## config.mk

```make
export PLATFORM = ihp-sg13g2
export DESIGN_NAME = ucode_sequencer
export DESIGN_NICKNAME = d
export VERILOG_FILES = /design/src/rtl/ucode_sequencer.sv
export SDC_FILE = /design/constraint.sdc
export NUM_CORES = 1
export LEC_CHECK = 0
export ABC_AREA = 1
export BUFFER_PORTS_ARGS = -buffer_cell sg13g2_buf_2
export CORE_ASPECT_RATIO = 1.5
export CORE_MARGIN = 35
export CORE_UTILIZATION = 25
export CTS_CLUSTER_DIAMETER = 150
export DETAILED_ROUTE_END_ITERATION = 10
export SLEW_MARGIN = 40
export SYNTH_ARGS = -nofsm -noshare
export SYNTH_HDL_FRONTEND = slang
export SYNTH_SLANG_ARGS = --single-unit
export TNS_END_PERCENT = 10
```

## constraint.sdc

```tcl
create_clock -name clk -period 2.26 [get_ports clk]
set_clock_uncertainty 0.15 [all_clocks]
set_input_delay 0.565 -clock clk [delete_from_list [all_inputs] [get_ports clk]]
set_output_delay 0.565 -clock clk [all_outputs]
set_load 0.03 [all_outputs]
```

## src/rtl/ucode_sequencer.sv

```systemverilog
// Microcode sequencer: owns the instruction register and the T-state counter and picks the control word for each cycle.
// Optional single-step mode is enabled by defining UCODE_SEQ_STEP_EN.
module ucode_sequencer #(
  parameter logic [15:0] FETCH0_UINSTR = 16'h0000,
  parameter logic [15:0] FETCH1_UINSTR = 16'h0000,
  parameter int          RT_BIT        = 15
) (
  input  logic        clk,
  input  logic        reset,
  input  logic        mem_ready,
  input  logic        halt,
  input  logic [15:0] bus_in,
  input  logic [15:0] rom_uinstr,
`ifdef UCODE_SEQ_STEP_EN
  input  logic        step,
  output logic        stepping,
`endif
  output logic [15:0] instr,
  output logic [2:0]  T,
  output logic [15:0] uinstr,
  output logic        instr_done
);

  logic [15:0] instr_q, instr_d;
  logic [2:0]  t_q, t_d;
  logic        advance;
  logic        gate_ok;

`ifdef UCODE_SEQ_STEP_EN
  logic step_q;
  logic armed_q, armed_d;

  // T0 only leaves when a step edge has armed us; later T-states run freely.
  assign gate_ok  = (t_q != 3'd0) || armed_q;
  assign stepping = (t_q == 3'd0) && !armed_q;

  always_comb begin
    armed_d = armed_q;
    if (step && !step_q) armed_d = 1'b1;
    else if (instr_done) armed_d = 1'b0;
  end

  always_ff @(posedge clk) begin
    if (reset) begin
      step_q  <= 1'b0;
      armed_q <= 1'b0;
    end else begin
      step_q  <= step;
      armed_q <= armed_d;
    end
  end
`else
  assign gate_ok = 1'b1;
`endif

  always_comb begin
    uinstr = rom_uinstr;
    if (t_q == 3'd0)      uinstr = FETCH0_UINSTR;
    else if (t_q == 3'd1) uinstr = FETCH1_UINSTR;

    advance = mem_ready && !(t_q == 3'd0 && halt) && gate_ok;

    t_d     = t_q;
    instr_d = instr_q;
    if (advance) begin
      case (t_q)
        3'd0: t_d = 3'd1;
        3'd1: begin
          t_d     = 3'd2;
          instr_d = bus_in;
        end
        // RT is only honoured once fetch is complete.
        default: t_d = (rom_uinstr[RT_BIT] || t_q == 3'd7) ? 3'd0 : t_q + 3'd1;
      endcase
    end

    instr_done = advance && (t_d == 3'd0) && (t_q != 3'd0);
  end

  always_ff @(posedge clk) begin
    if (reset) begin
      t_q     <= 3'd0;
      instr_q <= 16'h0000;
    end else begin
      t_q     <= t_d;
      instr_q <= instr_d;
    end
  end

  assign T     = t_q;
  assign instr = instr_q;

endmodule

```

==> flow_metrics.env <==
export IMPL_cts_tree="done"
export IMPL_synth_area_per_cell_um2=14.5
export IMPL_viasPerCell=4.58
export IMPL_antenna_found_initial=0
export IMPL_synthTopCellsByCount="22 x inv_1, 19 x a21oi_1, 19 x dfrbpq_1"
export IMPL_grt_pass1_wl_mm=7.55
export IMPL_grt_pass1_vias=997
export IMPL_drcViolationCount=0
export IMPL_setup_viol=0
export IMPL_grt_use_total=0.0315
export IMPL_clock_path_buffers=2
export IMPL_grt_max_degree=9
export IMPL_drtPass1Iterations=4
export IMPL_pre_cts_ws_ns=0.404
export IMPL_hold_path_class="register to register"
export IMPL_fin_cells=218
export IMPL_wl_metal4_um=10
export IMPL_cts_hold_buffers=0
export IMPL_r2r_cells=7
export IMPL_overflow=0
export IMPL_regToRegEndpoint="instr[2]$_SDFFE_PP0P_"
export IMPL_seq_area_frac_synth=0.533
export IMPL_post_cts_setup_buffers=0
export IMPL_yosysMostFrequentCell="inv_1"
export IMPL_die_area_um2=23800
export IMPL_dp_cells=212
export IMPL_via_count=999
export IMPL_critPathCapture="instr_done"
export IMPL_insertion_delay_ns=0.19
export IMPL_hold_violations=0
export IMPL_cts_buffers=5
export IMPL_outcome="finished clean"
export IMPL_fanout_violations=0
export IMPL_relSlewSlack=0.939
export IMPL_wl_metal2_mm=2.25
export IMPL_area_growth_pct=49.8
export IMPL_required_ns=1.54
export IMPL_ys_ff_latch=19
export IMPL_finalSetupTns_ns=0
export IMPL_reg2reg_slack_ns=0.82
export IMPL_maxCapViolations=0
export IMPL_power_density_nw_per_um2=289
export IMPL_drtAntennaViolNets=0
export IMPL_cts_resized=0
export IMPL_io_buffers=71
export IMPL_rows=26
export IMPL_synthCells=120
export IMPL_drive_gt1_frac=0.358
export IMPL_yosys_warnings=1
export IMPL_fmax_mhz=529
export IMPL_diodes=0
export IMPL_worst_ep_arrival_time_ns=1.18
export IMPL_drtIter0Drc=18
export IMPL_core_um2=6700
export IMPL_synthFlopType="dfrbpq_1"
export IMPL_initial_core_util=0.261
export IMPL_start_kind="register"
export IMPL_fin_crit_sh=0.837
export IMPL_cp_max_fo=8
export IMPL_synth_area_leader_cell="dfrbpq_1"
export IMPL_end_kind="primary output"
export IMPL_cts_root_buf="buf_4"
export IMPL_netlist_area_um2=1750
export IMPL_place_congestion=0.603
export IMPL_critPathLaunch="T[1]$_SDFF_PP0_"
export IMPL_report_final_slew_viol_count=0
export IMPL_setup_ws_ns=0.368
export IMPL_wl_per_cell_um=25.8
export IMPL_fp_dieW_um=138
export IMPL_p_leak_nw=264
export IMPL_boundaryPins=72
export IMPL_nets=255
export IMPL_r2r_start="T[1]$_SDFF_PP0_"
export IMPL_clkSlewWorstSetupHoldPaths_ns=0.04
export IMPL_ys_types=15
export IMPL_synth_top_area_share=0.533
export IMPL_nWellTaps=0
export IMPL_dpl_hpwl_mm=5.03
export IMPL_dr_wl_metal3_mm=3.37
export IMPL_clkSinkCount=19
export IMPL_cts_htree_levels=2
export IMPL_routed_wirelength_mm=5.63
export IMPL_worst_pin_slew_ns=0.154
export IMPL_period_needed_ns=1.89
export IMPL_die_h_um=172
export IMPL_synthTopCellsByArea="dfrbpq_1 53%, a21oi_1 9.9%, nor2b_1 8.8%, o21ai_1 8.8%, inv_1 6.9%"
export IMPL_vdd_ir_drop_max_uv=3560
export IMPL_path_class="register to primary output"
export IMPL_nFillCells=455
export IMPL_rsz0062_at_grt="no"
[critical path: stages, from the launching register on]
cell and delay (ns):
dfrbpq_1 0.22, nor2_2 0.13, buf_1 0.19, a21oi_1 0.12, nand3_1 0.06, nand2_1 0.06
nor2_1 0.07, buf_2 0.13
[power breakdown]
group          total (W)  switching, W  internal (W)
sequential      0.000483    0.00000649      0.000477
clock           0.000157     0.0000741     0.0000825
combinational   0.000116     0.0000683     0.0000475
total           0.000756      0.000149      0.000607
[registers in the layout (all words and copies together), names as in the netlist]
name   count
T          3
instr     16
[cell type report]
class / count / area [um2] / area share
Timing Repair Buffer: 79 / 702 / 0.269
Tie cell: 19 / 138 / 0.0527
Multi-Input combinational cell: 73 / 646 / 0.247
Inverter: 22 / 120 / 0.0458
Clock inverter: 1 / 5.44 / 0.00208
Clock buffer: 5 / 72.6 / 0.0278
Sequential cell: 19 / 931 / 0.356
[metrics by stage]
| stage | utilization | hold WS [ns] | area (um2) | total power [W] |
|---|---|---|---|---|
| after global placement | 0.379 | 0.127 | 2540 | 0.000605 |
| after CTS | 0.390 | 0.140 | 2610 | 0.000768 |
| final | 0.390 | 0.135 | 2610 | 0.000756 |
| after floorplan | - | 0.206 | 1880 | 0.000552 |
| after detailed placement | 0.379 | 0.128 | 2540 | 0.000606 |
| after global routing | 0.390 | 0.152 | 2610 | 0.000791 |
[placed cells by master, fill, tap and decap left out, types with 4 or more instances in the layout]
master    netlist  final
a21oi_1        19     19
buf_1           2      8
buf_2           3     71
buf_4           0      5
dfrbpq_1       19     19
inv_1          22     23
nand2_1         9      9
nor2_1          4      4
nor2b_1        17     17
o21ai_1        17     17
tiehi           1     19
[routing by layer]
metal,vias up,part of all wire,global-route usage
Metal4,0,0.0018,0
Metal5,-,0,0
Metal1,571,-,-
Metal3,6,0.60,0.0677
Metal2,422,0.40,0.0560
[how the worst min path moves through the flow]
stage	startpoint	endpoint	cells past startpoint
final	instr[10]$_SDFFE_PP0P_	instr[10]$_SDFFE_PP0P_	2
after global routing	instr[2]$_SDFFE_PP0P_	instr[2]$_SDFFE_PP0P_	2
after CTS	instr[0]$_SDFFE_PP0P_	instr[0]$_SDFFE_PP0P_	2
after detailed placement	instr[9]$_SDFFE_PP0P_	instr[9]$_SDFFE_PP0P_	2
after global placement	instr[9]$_SDFFE_PP0P_	instr[9]$_SDFFE_PP0P_	2
after floorplan	instr[10]$_SDFFE_PP0P_	instr[10]$_SDFFE_PP0P_	2
[cell families (layout without fill, tap and decap cells)]
logic type | after synthesis | after routing | synth area share
flip-flops | 19 | 19 | 0.533
buffers and inverters | 27 | 107 | 0.0925
other | 1 | 19 | 0.00416
AND/OR/NAND/NOR | 36 | 36 | 0.176
AO/OA/AOI/OAI | 37 | 37 | 0.194
Note: power is estimated with default switching activity, not from simulation.
